**src/rtl/pcie_tm_writer.sv**
```systemverilog
// Writer half of the PCIe shared-memory timing-model link: buffers retired cpu2tm tokens
// and writes each as a 4-word record (word 0 last, carrying a per-thread A/B toggle bit).
module pcie_tm_writer #(
   parameter int NTHREADS   = 64,
   parameter int TIDW       = 6,
   parameter int FIFO_DEPTH = 8
) (
   input  logic                          clk,
   input  logic                          rst,
   input  logic                          cpu2tm_valid,
   input  logic                          cpu2tm_retired,
   input  logic [TIDW-1:0]               cpu2tm_tid,
   input  logic [30:0]                   cpu2tm_hdr,
   input  logic [95:0]                   cpu2tm_data,
   output logic                          pcie_we,
   output logic [10:0]                   pcie_waddr,
   output logic [31:0]                   pcie_wdata,
   input  logic                          pcie_wr_busy,
   output logic [$clog2(FIFO_DEPTH):0]   fifo_count,
   output logic                          overflow,
   output logic                          idle
);

   localparam int PTRW = $clog2(FIFO_DEPTH);
   localparam int CNTW = PTRW + 1;
   localparam logic [CNTW-1:0] FULL_CNT = CNTW'(FIFO_DEPTH);
   localparam logic [CNTW-1:0] ONE_CNT  = CNTW'(1);
   localparam logic [0:0] S_IDLE  = 1'b0;
   localparam logic [0:0] S_WRITE = 1'b1;

   logic [TIDW-1:0] tid_mem  [FIFO_DEPTH];
   logic [30:0]     hdr_mem  [FIFO_DEPTH];
   logic [95:0]     data_mem [FIFO_DEPTH];

   logic [PTRW-1:0]     wr_ptr_q, wr_ptr_d, rd_ptr_q, rd_ptr_d, head_ptr;
   logic [CNTW-1:0]     count_q, count_d;
   logic                overflow_q, overflow_d;
   logic [0:0]          state_q, state_d;
   logic [1:0]          beat_q, beat_d;
   logic [TIDW-1:0]     cur_tid_q, cur_tid_d;
   logic [30:0]         cur_hdr_q, cur_hdr_d;
   logic [95:0]         cur_data_q, cur_data_d;
   logic [NTHREADS-1:0] ab_q, ab_d;
   logic                we_q, we_d;
   logic [10:0]         waddr_q, waddr_d;
   logic [31:0]         wdata_q, wdata_d;
   logic                push_req, push_ok, pop, load;

   function automatic logic [31:0] data_word(input logic [95:0] d, input logic [1:0] b);
      case (b)
         2'd3:    return d[95:64];
         2'd2:    return d[63:32];
         default: return d[31:0];
      endcase
   endfunction

   always_ff @(posedge clk) begin
      if (push_ok) begin
         tid_mem[wr_ptr_q]  <= cpu2tm_tid;
         hdr_mem[wr_ptr_q]  <= cpu2tm_hdr;
         data_mem[wr_ptr_q] <= cpu2tm_data;
      end
   end

   always_comb begin
      state_d    = state_q;
      beat_d     = beat_q;
      cur_tid_d  = cur_tid_q;
      cur_hdr_d  = cur_hdr_q;
      cur_data_d = cur_data_q;
      ab_d       = ab_q;
      we_d       = we_q;
      waddr_d    = waddr_q;
      wdata_d    = wdata_q;
      pop        = 1'b0;
      load       = 1'b0;
      head_ptr   = rd_ptr_q;
      case (state_q)
         S_IDLE: begin
            if (count_q != '0) load = 1'b1;
         end
         default: begin
            if (we_q && !pcie_wr_busy) begin
               if (beat_q != 2'd0) begin
                  beat_d  = beat_q - 2'd1;
                  waddr_d = 11'({cur_tid_q, beat_d});
                  wdata_d = (beat_d == 2'd0) ? {~ab_q[cur_tid_q], cur_hdr_q}
                                             : data_word(cur_data_q, beat_d);
               end else begin
                  pop              = 1'b1;
                  ab_d[cur_tid_q]  = ~ab_q[cur_tid_q];
                  // The entry behind the one being popped can be chained with no bubble.
                  if (count_q > ONE_CNT) begin
                     load     = 1'b1;
                     head_ptr = rd_ptr_q + 1'b1;
                  end else begin
                     state_d = S_IDLE;
                     we_d    = 1'b0;
                  end
               end
            end
         end
      endcase
      if (load) begin
         state_d    = S_WRITE;
         beat_d     = 2'd3;
         cur_tid_d  = tid_mem[head_ptr];
         cur_hdr_d  = hdr_mem[head_ptr];
         cur_data_d = data_mem[head_ptr];
         we_d       = 1'b1;
         waddr_d    = 11'({tid_mem[head_ptr], 2'd3});
         wdata_d    = data_mem[head_ptr][95:64];
      end
   end

   always_comb begin
      push_req   = cpu2tm_valid & cpu2tm_retired;
      push_ok    = push_req & ((count_q != FULL_CNT) | pop);
      overflow_d = overflow_q | (push_req & ~push_ok);
      wr_ptr_d   = push_ok ? wr_ptr_q + 1'b1 : wr_ptr_q;
      rd_ptr_d   = pop ? rd_ptr_q + 1'b1 : rd_ptr_q;
      count_d    = count_q;
      if (push_ok && !pop)      count_d = count_q + ONE_CNT;
      else if (!push_ok && pop) count_d = count_q - ONE_CNT;
   end

   always_ff @(posedge clk or negedge rst) begin
      if (!rst) begin
         wr_ptr_q   <= '0;
         rd_ptr_q   <= '0;
         count_q    <= '0;
         overflow_q <= 1'b0;
         state_q    <= S_IDLE;
         beat_q     <= 2'd0;
         cur_tid_q  <= '0;
         cur_hdr_q  <= '0;
         cur_data_q <= '0;
         ab_q       <= '0;
         we_q       <= 1'b0;
         waddr_q    <= '0;
         wdata_q    <= '0;
      end else begin
         wr_ptr_q   <= wr_ptr_d;
         rd_ptr_q   <= rd_ptr_d;
         count_q    <= count_d;
         overflow_q <= overflow_d;
         state_q    <= state_d;
         beat_q     <= beat_d;
         cur_tid_q  <= cur_tid_d;
         cur_hdr_q  <= cur_hdr_d;
         cur_data_q <= cur_data_d;
         ab_q       <= ab_d;
         we_q       <= we_d;
         waddr_q    <= waddr_d;
         wdata_q    <= wdata_d;
      end
   end

   assign pcie_we    = we_q;
   assign pcie_waddr = waddr_q;
   assign pcie_wdata = wdata_q;
   assign fifo_count = count_q;
   assign overflow   = overflow_q;
   assign idle       = (count_q == '0) && (state_q == S_IDLE);

endmodule

```
**config.mk**
```make
export PLATFORM = ihp-sg13g2
export DESIGN_NAME = pcie_tm_writer
export DESIGN_NICKNAME = d
export VERILOG_FILES = /design/src/rtl/pcie_tm_writer.sv
export SDC_FILE = /design/constraint.sdc
export NUM_CORES = 1
export LEC_CHECK = 0
export BUFFER_PORTS_ARGS = -buffer_cell sg13g2_buf_2
export CAP_MARGIN = 20
export CORE_UTILIZATION = 60
export CTS_CLUSTER_DIAMETER = 80
export DETAILED_ROUTE_END_ITERATION = 16
export PLACE_DENSITY_LB_ADDON = 0.12
export SLEW_MARGIN = 10
export SYNTH_ARGS = -nofsm -noshare
export SYNTH_HDL_FRONTEND = slang
export SYNTH_SLANG_ARGS = --single-unit
```
**constraint.sdc**
```tcl
create_clock -name clk -period 2.2 [get_ports clk]
set_clock_uncertainty 0.1 [all_clocks]
set_input_delay 0.22 -clock clk [delete_from_list [all_inputs] [get_ports clk]]
set_output_delay 0.22 -clock clk [all_outputs]
set_load 0.1 [all_outputs]
```
==> flow_metrics.env, run 1 <==
export IMPL_metal3_usage=0.216
export IMPL_ctsRootBufferMaster="sg13g2_buf_16"
export IMPL_worst_slack_ns=0.0292
export IMPL_worstSetupStartpoint="pcie_wr_busy"
export IMPL_cts_num_sinks=1313
export IMPL_finalSetupViolations=0
export IMPL_type_of_element_launching_the_critical_path="input port"
export IMPL_syn_area_sq_um=113000
export IMPL_maxSlewHeadroom=0.789
export IMPL_final_common_cell="sg13g2_dfrbpq_1"
export IMPL_worst_hold_startpoint="ab_q[38]"
export IMPL_detail_route_antenna_nets=0
export IMPL_clkTransAtPathRegs_ns=0.02
export IMPL_synth_area_per_cell_sq_um=23.8
export IMPL_final_period_utilization=0.987
export IMPL_top_library_cells_by_usage_in_the_layout_fill_and_taps_aside="sg13g2_dfrbpq_1, sg13g2_mux2_1, sg13g2_tiehi"
export IMPL_tritoncts="built"
export IMPL_area_growth_pct=19.4
export IMPL_fp_dieArea_sq_um=220000
export IMPL_count_of_mapped_cells_out_of_synthesis=4746
export IMPL_num_nets_final=6669
export IMPL_vias_in_the_first_global_route=42600
export IMPL_clock_period_minus_final_worst_setup_slack_ns=2.17
export IMPL_die_width_microns=469
export IMPL_wl_per_cell_microns=34.5
export IMPL_tap_cell_count=0
export IMPL_required_ns=2.39
export IMPL_final_hold_violation_count=0
export IMPL_rsz0062_at_grt="yes"
export IMPL_critical_path_endpoint_type="flip-flop"
export IMPL_grt_util_metal2=0.307
export IMPL_fin_tns_setup_ns=0
export IMPL_synth_yosys_seq_area_share=0.569
export IMPL_fraction_of_final_layout_cells_sized_beyond_drive_strength_1=0.129
export IMPL_finalWeightedCongestion=0.505
export IMPL_ys_warnings_count=1
export IMPL_worst_slew_pin_slew_ns=0.528
export IMPL_gr_total_overflow=0
export IMPL_pin_count_of_the_biggest_net_entering_global_routing=17
export IMPL_grt_antenna_before_repair=5
export IMPL_max_freq_mhz=461
export IMPL_finalMaxSlewViolations=0
export IMPL_p_per_area_nw_per_um2=726
export IMPL_critical_path_reg2reg_startpoint="beat_q[0]"
export IMPL_ys_types=38
export IMPL_grt_use_metal4=0.00160
export IMPL_ys_seq_elements=1313
export IMPL_clock_tree_buffer_depth=4
export IMPL_vias_per_cell=6.17
export IMPL_die_height_microns=469
export IMPL_worst_endpoint_arrival_ns=2.36
export IMPL_dpl_worst_slack_ns=-0.377
export IMPL_numCtsBuffers=214
export IMPL_grt_use_total=0.129
export IMPL_vias=40300
export IMPL_max_cap_viol_count=0
export IMPL_p_leak_uw=4.38
export IMPL_power_total_uw=98000
export IMPL_dpl_hpwl_mm=171
export IMPL_first_iter_violations=2172
export IMPL_first_pass_iters=5
export IMPL_io_pin_count=188
export IMPL_drv_fanout=1
export IMPL_ctsHtreeMaxLevel=5
export IMPL_placeableCoreArea_sq_um=187000
export IMPL_drt_drc_violations_left=0
export IMPL_power_ir_vdd_worst_mv=28.3
export IMPL_io_buffer_count=184
export IMPL_grt_first_pass_wirelength_mm=333
export IMPL_later_pin_clock_latency_in_the_skew_report_ns=0.43
export IMPL_worst_hold_path_type="reg -> reg"
export IMPL_failed_checks="fanout limit"
export IMPL_globalRoute_busiestLayer="Metal2"
export IMPL_critPathKind="in -> reg"
export IMPL_initial_core_util=0.605
export IMPL_routed_wirelength_mm=225
export IMPL_placementRows=114
export IMPL_worst_path_max_fanout=8
export IMPL_antenna_diode_count=0
export IMPL_run_status="complete, but fails checks"
[Yosys cell counts]
cell / n / area [sq um]
sg13g2_xnor2_1: 11 / 160
sg13g2_or4_1: 1 / 14.5
sg13g2_nor3_1: 11 / 99.8
sg13g2_nand2_1: 426 / 3090
sg13g2_tielo: 1 / 7.26
sg13g2_a21o_1: 3 / 38.1
sg13g2_nand4_1: 71 / 773
sg13g2_buf_16: 14 / 635
sg13g2_nand2b_1: 65 / 590
sg13g2_nor3_2: 7 / 114
sg13g2_o21ai_1: 179 / 1620
sg13g2_a22oi_1: 114 / 1240
sg13g2_and3_1: 1 / 12.7
sg13g2_buf_8: 157 / 3700
sg13g2_nand3_1: 356 / 3230
sg13g2_a221oi_1: 8 / 116
sg13g2_or3_1: 9 / 114
sg13g2_mux2_1: 1270 / 23000
sg13g2_nand2_2: 77 / 838
sg13g2_buf_1: 224 / 1630
sg13g2_buf_2: 61 / 553
sg13g2_mux4_1: 127 / 4840
sg13g2_inv_2: 2 / 14.5
sg13g2_and3_2: 1 / 12.7
sg13g2_a21oi_1: 64 / 581
sg13g2_nor2_2: 3 / 32.7
sg13g2_and2_1: 11 / 99.8
sg13g2_or2_1: 11 / 99.8
sg13g2_dfrbpq_1: 1313 / 64300
sg13g2_tiehi: 1 / 7.26
sg13g2_nor4_1: 6 / 65.3
sg13g2_nor4_2: 1 / 21.8
sg13g2_nor2_1: 23 / 167
sg13g2_inv_1: 42 / 229
sg13g2_buf_4: 60 / 871
sg13g2_nand3b_1: 4 / 50.8
sg13g2_xor2_1: 1 / 14.5
sg13g2_nor2b_1: 10 / 90.7
[critical path: stages]
cell	delay [ns]
sg13g2_dlygate4sd3_1	0.36
sg13g2_buf_2	0.09
sg13g2_nand3b_1	0.16
sg13g2_nor4_2	0.15
sg13g2_buf_2	0.15
sg13g2_buf_4	0.13
sg13g2_xnor2_1	0.11
sg13g2_buf_1	0.12
sg13g2_buf_8	0.10
sg13g2_buf_1	0.18
sg13g2_buf_1	0.13
sg13g2_nand2_1	0.06
sg13g2_nand3_1	0.05
sg13g2_nand4_1	0.26
sg13g2_o21ai_1	0.08
[registers in the layout, summed over array words and instances (netlist names)]
register / count
ab_q: 64
beat_q: 1
cur_data_q: 95
cur_hdr_q: 31
cur_tid_q: 6
data_mem: 768
fifo_count: 4
hdr_mem: 248
overflow: 1
pcie_waddr: 7
pcie_wdata: 32
pcie_we: 1
rd_ptr_q: 3
state_q: 1
tid_mem: 48
wr_ptr_q: 3
[logic make-up after synthesis]
kind of cell | share of synthesized area
other cells | 0.000128
buf+inv | 0.0675
compound gates | 0.0318
simple gates | 0.0841
mux | 0.246
xor+xnor | 0.00154
flops | 0.569
[power by group]
group / internal (uW) / switching (uW)
registers: 47400 / 4520
logic: 13400 / 10900
clock network: 14500 / 7230
total: 75300 / 22700
[stage by stage]
| stage | util | area [sq um] | hold slack (ns) | std cells |
|---|---|---|---|---|
| 5_1_grt | 0.722 | 135000 | 0.197 | 6537 |
| 3_3_place_gp | 0.655 | 122000 | 0.172 | 6146 |
| 6_report | 0.722 | 135000 | 0.182 | 6537 |
| 2_1_floorplan | - | 121000 | 0.160 | 5811 |
| 3_5_place_dp | 0.655 | 122000 | 0.176 | 6147 |
| 4_1_cts | 0.721 | 135000 | 0.179 | 6514 |
[worst paths after layout]
path                                   to  cells past startpoint  slack (ns)
max                        cur_data_q[66]                     15        0.03
min                              ab_q[38]                      2        0.18
max reg2reg                cur_data_q[66]                     13        0.08
min reg2reg                      ab_q[38]                      2        0.18
max in group asynchronous  cur_data_q[36]                      4        1.11
min in group asynchronous  cur_data_q[48]                      2        0.28
[layout make-up]
type / instances / area [sq um]
Clock buffer: 221 / 9980
Clock inverter: 1 / 5.44
Fill cell: 7462 / 51900
Inverter: 44 / 243
Multi-Input combinational cell: 2871 / 41200
Sequential cell: 1313 / 64300
Tie cell: 1067 / 7740
Timing Repair Buffer: 1020 / 11600
[layer usage]
layer / vias to the layer above / wire, microns
Metal1: 20600 / -
Metal2: 18900 / 115000
Metal3: 854 / 104000
Metal4: 21 / 6150
Metal5: - / 269
[repair_timing]
item / CTS / global route
setup buffers: 8 / 23
gates resized for setup: 2 / 27
hold buffers: 137 / 0
endpoints found under the hold margin: 1070 / 0
pin swaps: 5 / 12
setup endpoints to repair: 45 / 776
Power figures use the tool's default switching activity.
==> run 2, diff against run 1 <==
CORE_MARGIN = 24   (was default)
==> run 2 against run 1 <==
Compared with the run above:
- the flow still finishes with violations (fanout limit)
- final area shrank 0.46%
- sequential power is essentially flat
- fmax hardly changed
==> flow_metrics.env, run 2 (synthesis gave the netlist of run 1 again) <==
export IMPL_required_ns=2.38
export IMPL_crit_path_cell_trace="dlygate4sd3_1 > buf_2 > nand3b_1 > buf_1 > nor3_2 > xnor2_1 > buf_2 > nor2_1 > buf_1 > buf_1 > a21oi_1 > nand4_1 > buf_1 > o21ai_1"
export IMPL_worst_endpoint_arrival_ns=2.35
export IMPL_drv_fanout=1
export IMPL_rsz0062_at_grt="yes"
export IMPL_routed_wirelength_mm=226
export IMPL_clock_period_minus_final_worst_setup_slack_ns=2.17
export IMPL_dpl_hpwl_mm=172
export IMPL_finalMaxSlewViolations=0
export IMPL_power_ir_vdd_worst_mv=13.6
export IMPL_io_buffer_count=184
export IMPL_die_height_microns=482
export IMPL_n_fill_cell=7454
export IMPL_grt_antenna_before_repair=8
export IMPL_placeableCoreArea_sq_um=187000
export IMPL_die_width_microns=482
export IMPL_highest_signal_layer="Metal5"
export IMPL_final_common_cell="sg13g2_dfrbpq_1"
export IMPL_finalWeightedCongestion=0.503
export IMPL_critPathKind="in -> reg"
export IMPL_later_pin_clock_latency_in_the_skew_report_ns=0.42
export IMPL_num_nets_final=6643
export IMPL_top_library_cells_by_usage_in_the_layout_fill_and_taps_aside="sg13g2_dfrbpq_1, sg13g2_mux2_1, sg13g2_tiehi"
export IMPL_worst_slew_pin_slew_ns=0.562
export IMPL_fin_tns_setup_ns=0
export IMPL_type_of_element_launching_the_critical_path="input port"
export IMPL_ctsRootBufferMaster="sg13g2_buf_16"
export IMPL_fraction_of_final_layout_cells_sized_beyond_drive_strength_1=0.123
export IMPL_io_pin_count=188
export IMPL_worst_hold_path_type="reg -> reg"
export IMPL_vias_per_cell=6.13
export IMPL_metal3_routed_wirelength_mm=104
export IMPL_top_register="data_mem"
export IMPL_failed_checks="fanout limit"
export IMPL_maxSlewHeadroom=0.776
export IMPL_wl_per_cell_microns=34.6
export IMPL_p_leak_uw=4.41
export IMPL_worst_slack_ns=0.0306
export IMPL_clkTransAtPathRegs_ns=0.02
export IMPL_fp_dieArea_sq_um=233000
export IMPL_worst_path_max_fanout=4
export IMPL_reg_top3="data_mem: 768 flops, hdr_mem: 248 flops, cur_data_q: 95 flops"
export IMPL_tritoncts="built"
export IMPL_pin_count_of_the_biggest_net_entering_global_routing=17
export IMPL_placementRows=114
export IMPL_multi_input_area_sq_um=41200
export IMPL_numCtsBuffers=214
export IMPL_detail_route_antenna_nets=0
export IMPL_max_freq_mhz=461
export IMPL_max_cap_viol_count=0
export IMPL_gr_total_overflow=0
export IMPL_grt_use_total=0.124
export IMPL_grt_first_pass_wirelength_mm=333
export IMPL_first_pass_iters=5
export IMPL_cpMostUsedCell="sg13g2_buf_1"
export IMPL_wirelength_metal2_mm=116
export IMPL_final_period_utilization=0.986
export IMPL_run_status="complete, but fails checks"
export IMPL_finalSetupViolations=0
export IMPL_final_hold_violation_count=0
export IMPL_initial_core_util=0.605
export IMPL_dpl_worst_slack_ns=-0.201
export IMPL_tap_cell_count=0
export IMPL_largest_reg_flops=768
export IMPL_first_iter_violations=1959
export IMPL_drt_drc_violations_left=0
export IMPL_cts_num_sinks=1313
export IMPL_slowest_stage="sg13g2_dlygate4sd3_1"
export IMPL_clock_tree_buffer_depth=4
export IMPL_vias=39900
export IMPL_seq_area_sq_um=64300
export IMPL_vias_in_the_first_global_route=42200
export IMPL_metal4RoutedLength_mm=5.95
export IMPL_ctsHtreeMaxLevel=5
export IMPL_p_per_area_nw_per_um2=726
export IMPL_area_growth_pct=18.8
export IMPL_critPathMaxStageDelay_ns=0.37
export IMPL_critical_path_endpoint_type="flip-flop"
-- run 2: cell types whose count changed in the layout (fill, tap and decap cells not counted), moves of 9 or more --
cell,previous run,this run
sg13g2_buf_1,361,375
sg13g2_buf_4,97,58
sg13g2_buf_2,329,338
sg13g2_buf_8,96,83
-- run 2: worst paths after layout --
path | start | endpoint | slack [ns] | cells past startpoint
min in group asynchronous | rst | fifo_count[1] | 0.38 | 2
worst min register to register | ab_q[19] | ab_q[19] | 0.18 | 2
worst max register to register | state_q | cur_data_q[89] | 0.10 | 12
worst max-delay path | pcie_wr_busy | cur_data_q[89] | 0.03 | 14
max in group asynchronous | rst | ab_q[50] | 0.91 | 5
worst min-delay path | ab_q[19] | ab_q[19] | 0.18 | 2
-- run 2: routing by layer --
layer | vias up | GRT usage
Metal1 | 20500 | -
Metal2 | 18600 | 0.292
Metal3 | 805 | 0.207
Metal4 | 20 | 0.00292
Metal5 | - | 0
-- run 2: per-stage QoR --
step | hold slack [ns] | total power [uW] | cells | cell area [sq um] | utilization
floorplan | 0.160 | 69600 | 5811 | 121000 | -
global placement | 0.171 | 74900 | 6133 | 122000 | 0.652
detailed placement | 0.175 | 75600 | 6133 | 122000 | 0.652
CTS | 0.181 | 97600 | 6499 | 134000 | 0.718
global route | 0.191 | 101000 | 6512 | 134000 | 0.719
finish | 0.179 | 97600 | 6513 | 134000 | 0.719
-- run 2: repair_timing --
action	in CTS	in global routing
endpoints found under the hold margin	1075	0
resized for setup	1	22
setup buffers	5	13
hold buffers	138	0
pin swaps	5	17
setup endpoints to repair	46	264
-- run 2: power breakdown --
part           total [uW]  switching, uW  internal [uW]
sequential          52000           4600          47400
combinational       24000          10800          13200
clock               21700           7210          14500
-- run 2: area by class of cell --
cell class	count	share of cell area
timing repair buffer	994	0.0815
inverter	44	0.00181
sequential	1313	0.479
antenna	1	0.0000405
clock inverter	3	0.000135
clock buffer	220	0.0741
tie	1067	0.0576
multi-input combinational	2871	0.306
-- run 2: worst max-delay path: cells and delay by family --
kind / cells / cell delay (ns)
buf+inv: 7 / 1.15
simple gates: 4 / 0.67
xor+xnor: 1 / 0.18
compound gates: 2 / 0.12
==> run 3, diff against run 2 <==
BUFFER_PORTS_ARGS = default   (was -buffer_cell sg13g2_buf_2)
DONT_BUFFER_PORTS = 1   (was default)
==> run 3 against run 2 <==
Compared with the run above:
- the run still ends with fanout limit unresolved
- power rose by 0.47%
- core utilization fell by 0.26 points
- first-iteration DRC count fell by 1.3%
- worst hold slack improved by 0.0016 ns
- clock power barely moved
- global-route usage fell by 0.061 points
- critical path type is now reg -> reg
- sequential share of layout area rose by 0.17 points
- largest cell class unchanged
==> flow_metrics.env, run 3 (synthesis gave the netlist of run 1 again) <==
export IMPL_internal_power_uw=75300
export IMPL_finalWeightedCongestion=0.513
export IMPL_final_period_utilization=0.992
export IMPL_num_nets_final=6480
export IMPL_clock_power_share=0.222
export IMPL_final_core_util=0.716
export IMPL_worst_path_max_fanout=8
export IMPL_vias_in_the_first_global_route=41900
export IMPL_final_hold_violation_count=0
export IMPL_grt_antenna_before_repair=12
export IMPL_final_common_cell="sg13g2_dfrbpq_1"
export IMPL_share_seq_of_total_power=0.540
export IMPL_required_ns=2.38
export IMPL_run_status="complete, but fails checks"
export IMPL_clock_tree_buffer_depth=4
export IMPL_p_per_area_nw_per_um2=732
export IMPL_critical_path_endpoint_type="flip-flop"
export IMPL_grt_use_total=0.123
export IMPL_dpl_worst_slack_ns=-0.228
export IMPL_reg_top3="data_mem: 768 flops, hdr_mem: 248 flops, cur_data_q: 95 flops"
export IMPL_fp_dieArea_sq_um=233000
export IMPL_clock_period_minus_final_worst_setup_slack_ns=2.18
export IMPL_ctsRootBufferMaster="sg13g2_buf_16"
export IMPL_detail_route_antenna_nets=0
export IMPL_drv_fanout=2
export IMPL_die_height_microns=482
export IMPL_max_cap_viol_count=0
export IMPL_ctsHtreeMaxLevel=5
export IMPL_power_ir_vdd_worst_mv=11.3
export IMPL_io_pin_count=188
export IMPL_worst_slew_pin_slew_ns=1.10
export IMPL_holdWs_ns=0.180
export IMPL_numCtsBuffers=214
export IMPL_gr_total_overflow=0
export IMPL_placementRows=114
export IMPL_first_iter_violations=1933
export IMPL_type_of_element_launching_the_critical_path="flip-flop"
export IMPL_power_share_switching=0.233
export IMPL_finalMaxSlewViolations=0
export IMPL_later_pin_clock_latency_in_the_skew_report_ns=0.42
export IMPL_largest_reg_flops=768
export IMPL_worst_endpoint_arrival_ns=2.37
export IMPL_top_library_cells_by_usage_in_the_layout_fill_and_taps_aside="sg13g2_dfrbpq_1, sg13g2_mux2_1, sg13g2_tiehi"
export IMPL_vias_per_cell=6.22
export IMPL_p_sw_uw=22800
export IMPL_initial_core_util=0.605
export IMPL_rsz0062_at_grt="yes"
export IMPL_tritoncts="built"
export IMPL_placeableCoreArea_sq_um=187000
export IMPL_vias=39500
export IMPL_maxSlewHeadroom=0.561
export IMPL_first_pass_iters=5
export IMPL_dpl_hpwl_mm=169
export IMPL_worst_hold_path_type="reg -> reg"
export IMPL_die_width_microns=482
export IMPL_power_frac_comb=0.238
export IMPL_drt_drc_violations_left=0
export IMPL_grt_first_pass_wirelength_mm=331
export IMPL_area_growth_pct=18.4
export IMPL_worst_slack_ns=0.0176
export IMPL_fraction_of_final_layout_cells_sized_beyond_drive_strength_1=0.105
export IMPL_pin_count_of_the_biggest_net_entering_global_routing=250
export IMPL_finalSetupViolations=0
export IMPL_n_fill_cell=7525
export IMPL_top_register="data_mem"
export IMPL_p_leak_uw=4.43
export IMPL_io_buffer_count=0
export IMPL_max_freq_mhz=458
export IMPL_clkTransAtPathRegs_ns=0.02
export IMPL_fin_tns_setup_ns=0
export IMPL_cts_num_sinks=1313
export IMPL_failed_checks="fanout limit"
export IMPL_wl_per_cell_microns=35.4
export IMPL_tap_cell_count=0
export IMPL_routed_wirelength_mm=225
export IMPL_critPathKind="reg -> reg"
run 3: per-layer routing:
metal	wire length (microns)	GRT usage	vias to the layer above
Metal5	379	0.000307	-
Metal1	-	-	20200
Metal2	114000	0.287	18500
Metal3	104000	0.209	777
Metal4	6370	0.00307	33
run 3: final timing paths:
path | from | to | slack [ns] | cells after the start
max in group asynchronous | rst | cur_data_q[13] | 1.07 | 1
min in group asynchronous | rst | rd_ptr_q[0] | 0.24 | 1
worst min register to register | ab_q[9] | ab_q[9] | 0.18 | 2
worst max-delay path | pcie_we | cur_data_q[64] | 0.02 | 13
worst max register to register | pcie_we | cur_data_q[64] | 0.02 | 13
worst min-delay path | ab_q[9] | ab_q[9] | 0.18 | 2
run 3: worst max-delay path, cell delays in order, from the launching register on:
cell and delay, ns:
sg13g2_dfrbpq_1 0.19, sg13g2_nand3b_1 0.11, sg13g2_buf_4 0.11, sg13g2_buf_2 0.09, sg13g2_nor3_2 0.16, sg13g2_xnor2_1 0.15
sg13g2_buf_2 0.13, sg13g2_buf_2 0.11, sg13g2_nor2_2 0.05, sg13g2_buf_8 0.09, sg13g2_buf_1 0.14, sg13g2_a21oi_1 0.11
sg13g2_nand4_1 0.38, sg13g2_o21ai_1 0.12
run 3: power groups by stage:
stage	combinational [uW]	clock [uW]	sequential, uW
after global routing	25100	22600	53800
after CTS	22800	21800	53000
after floorplan	18500	0	51100
after global placement	21800	0	53000
final	23400	21700	53000
after detailed placement	22200	0	53200
run 3: final cells by class:
type	instances	area, sq um	share of cell area
Timing Repair Buffer	831	10500	0.0782
Antenna cell	3	16.3	0.000122
Sequential cell	1313	64300	0.480
Inverter	44	243	0.00182
Clock inverter	4	27.2	0.000203
Multi-Input combinational cell	2871	41200	0.308
Tie cell	1067	7740	0.0578
Clock buffer	219	9930	0.0742
run 3: timing repair:
item	in CTS	in global routing
setup buffers	12	38
pin swaps	8	22
gates resized for setup	8	84
setup endpoints to repair	182	249
hold buffers	137	1
endpoints found under the hold margin	1072	2
run 3: per-stage QoR:
stage | total power (uW) | instance area, sq um | std cells
final | 98100 | 134000 | 6352
after global routing | 102000 | 134000 | 6349
after CTS | 97600 | 133000 | 6311
after detailed placement | 75400 | 121000 | 5939
after global placement | 74800 | 121000 | 5937
after floorplan | 69600 | 121000 | 5811
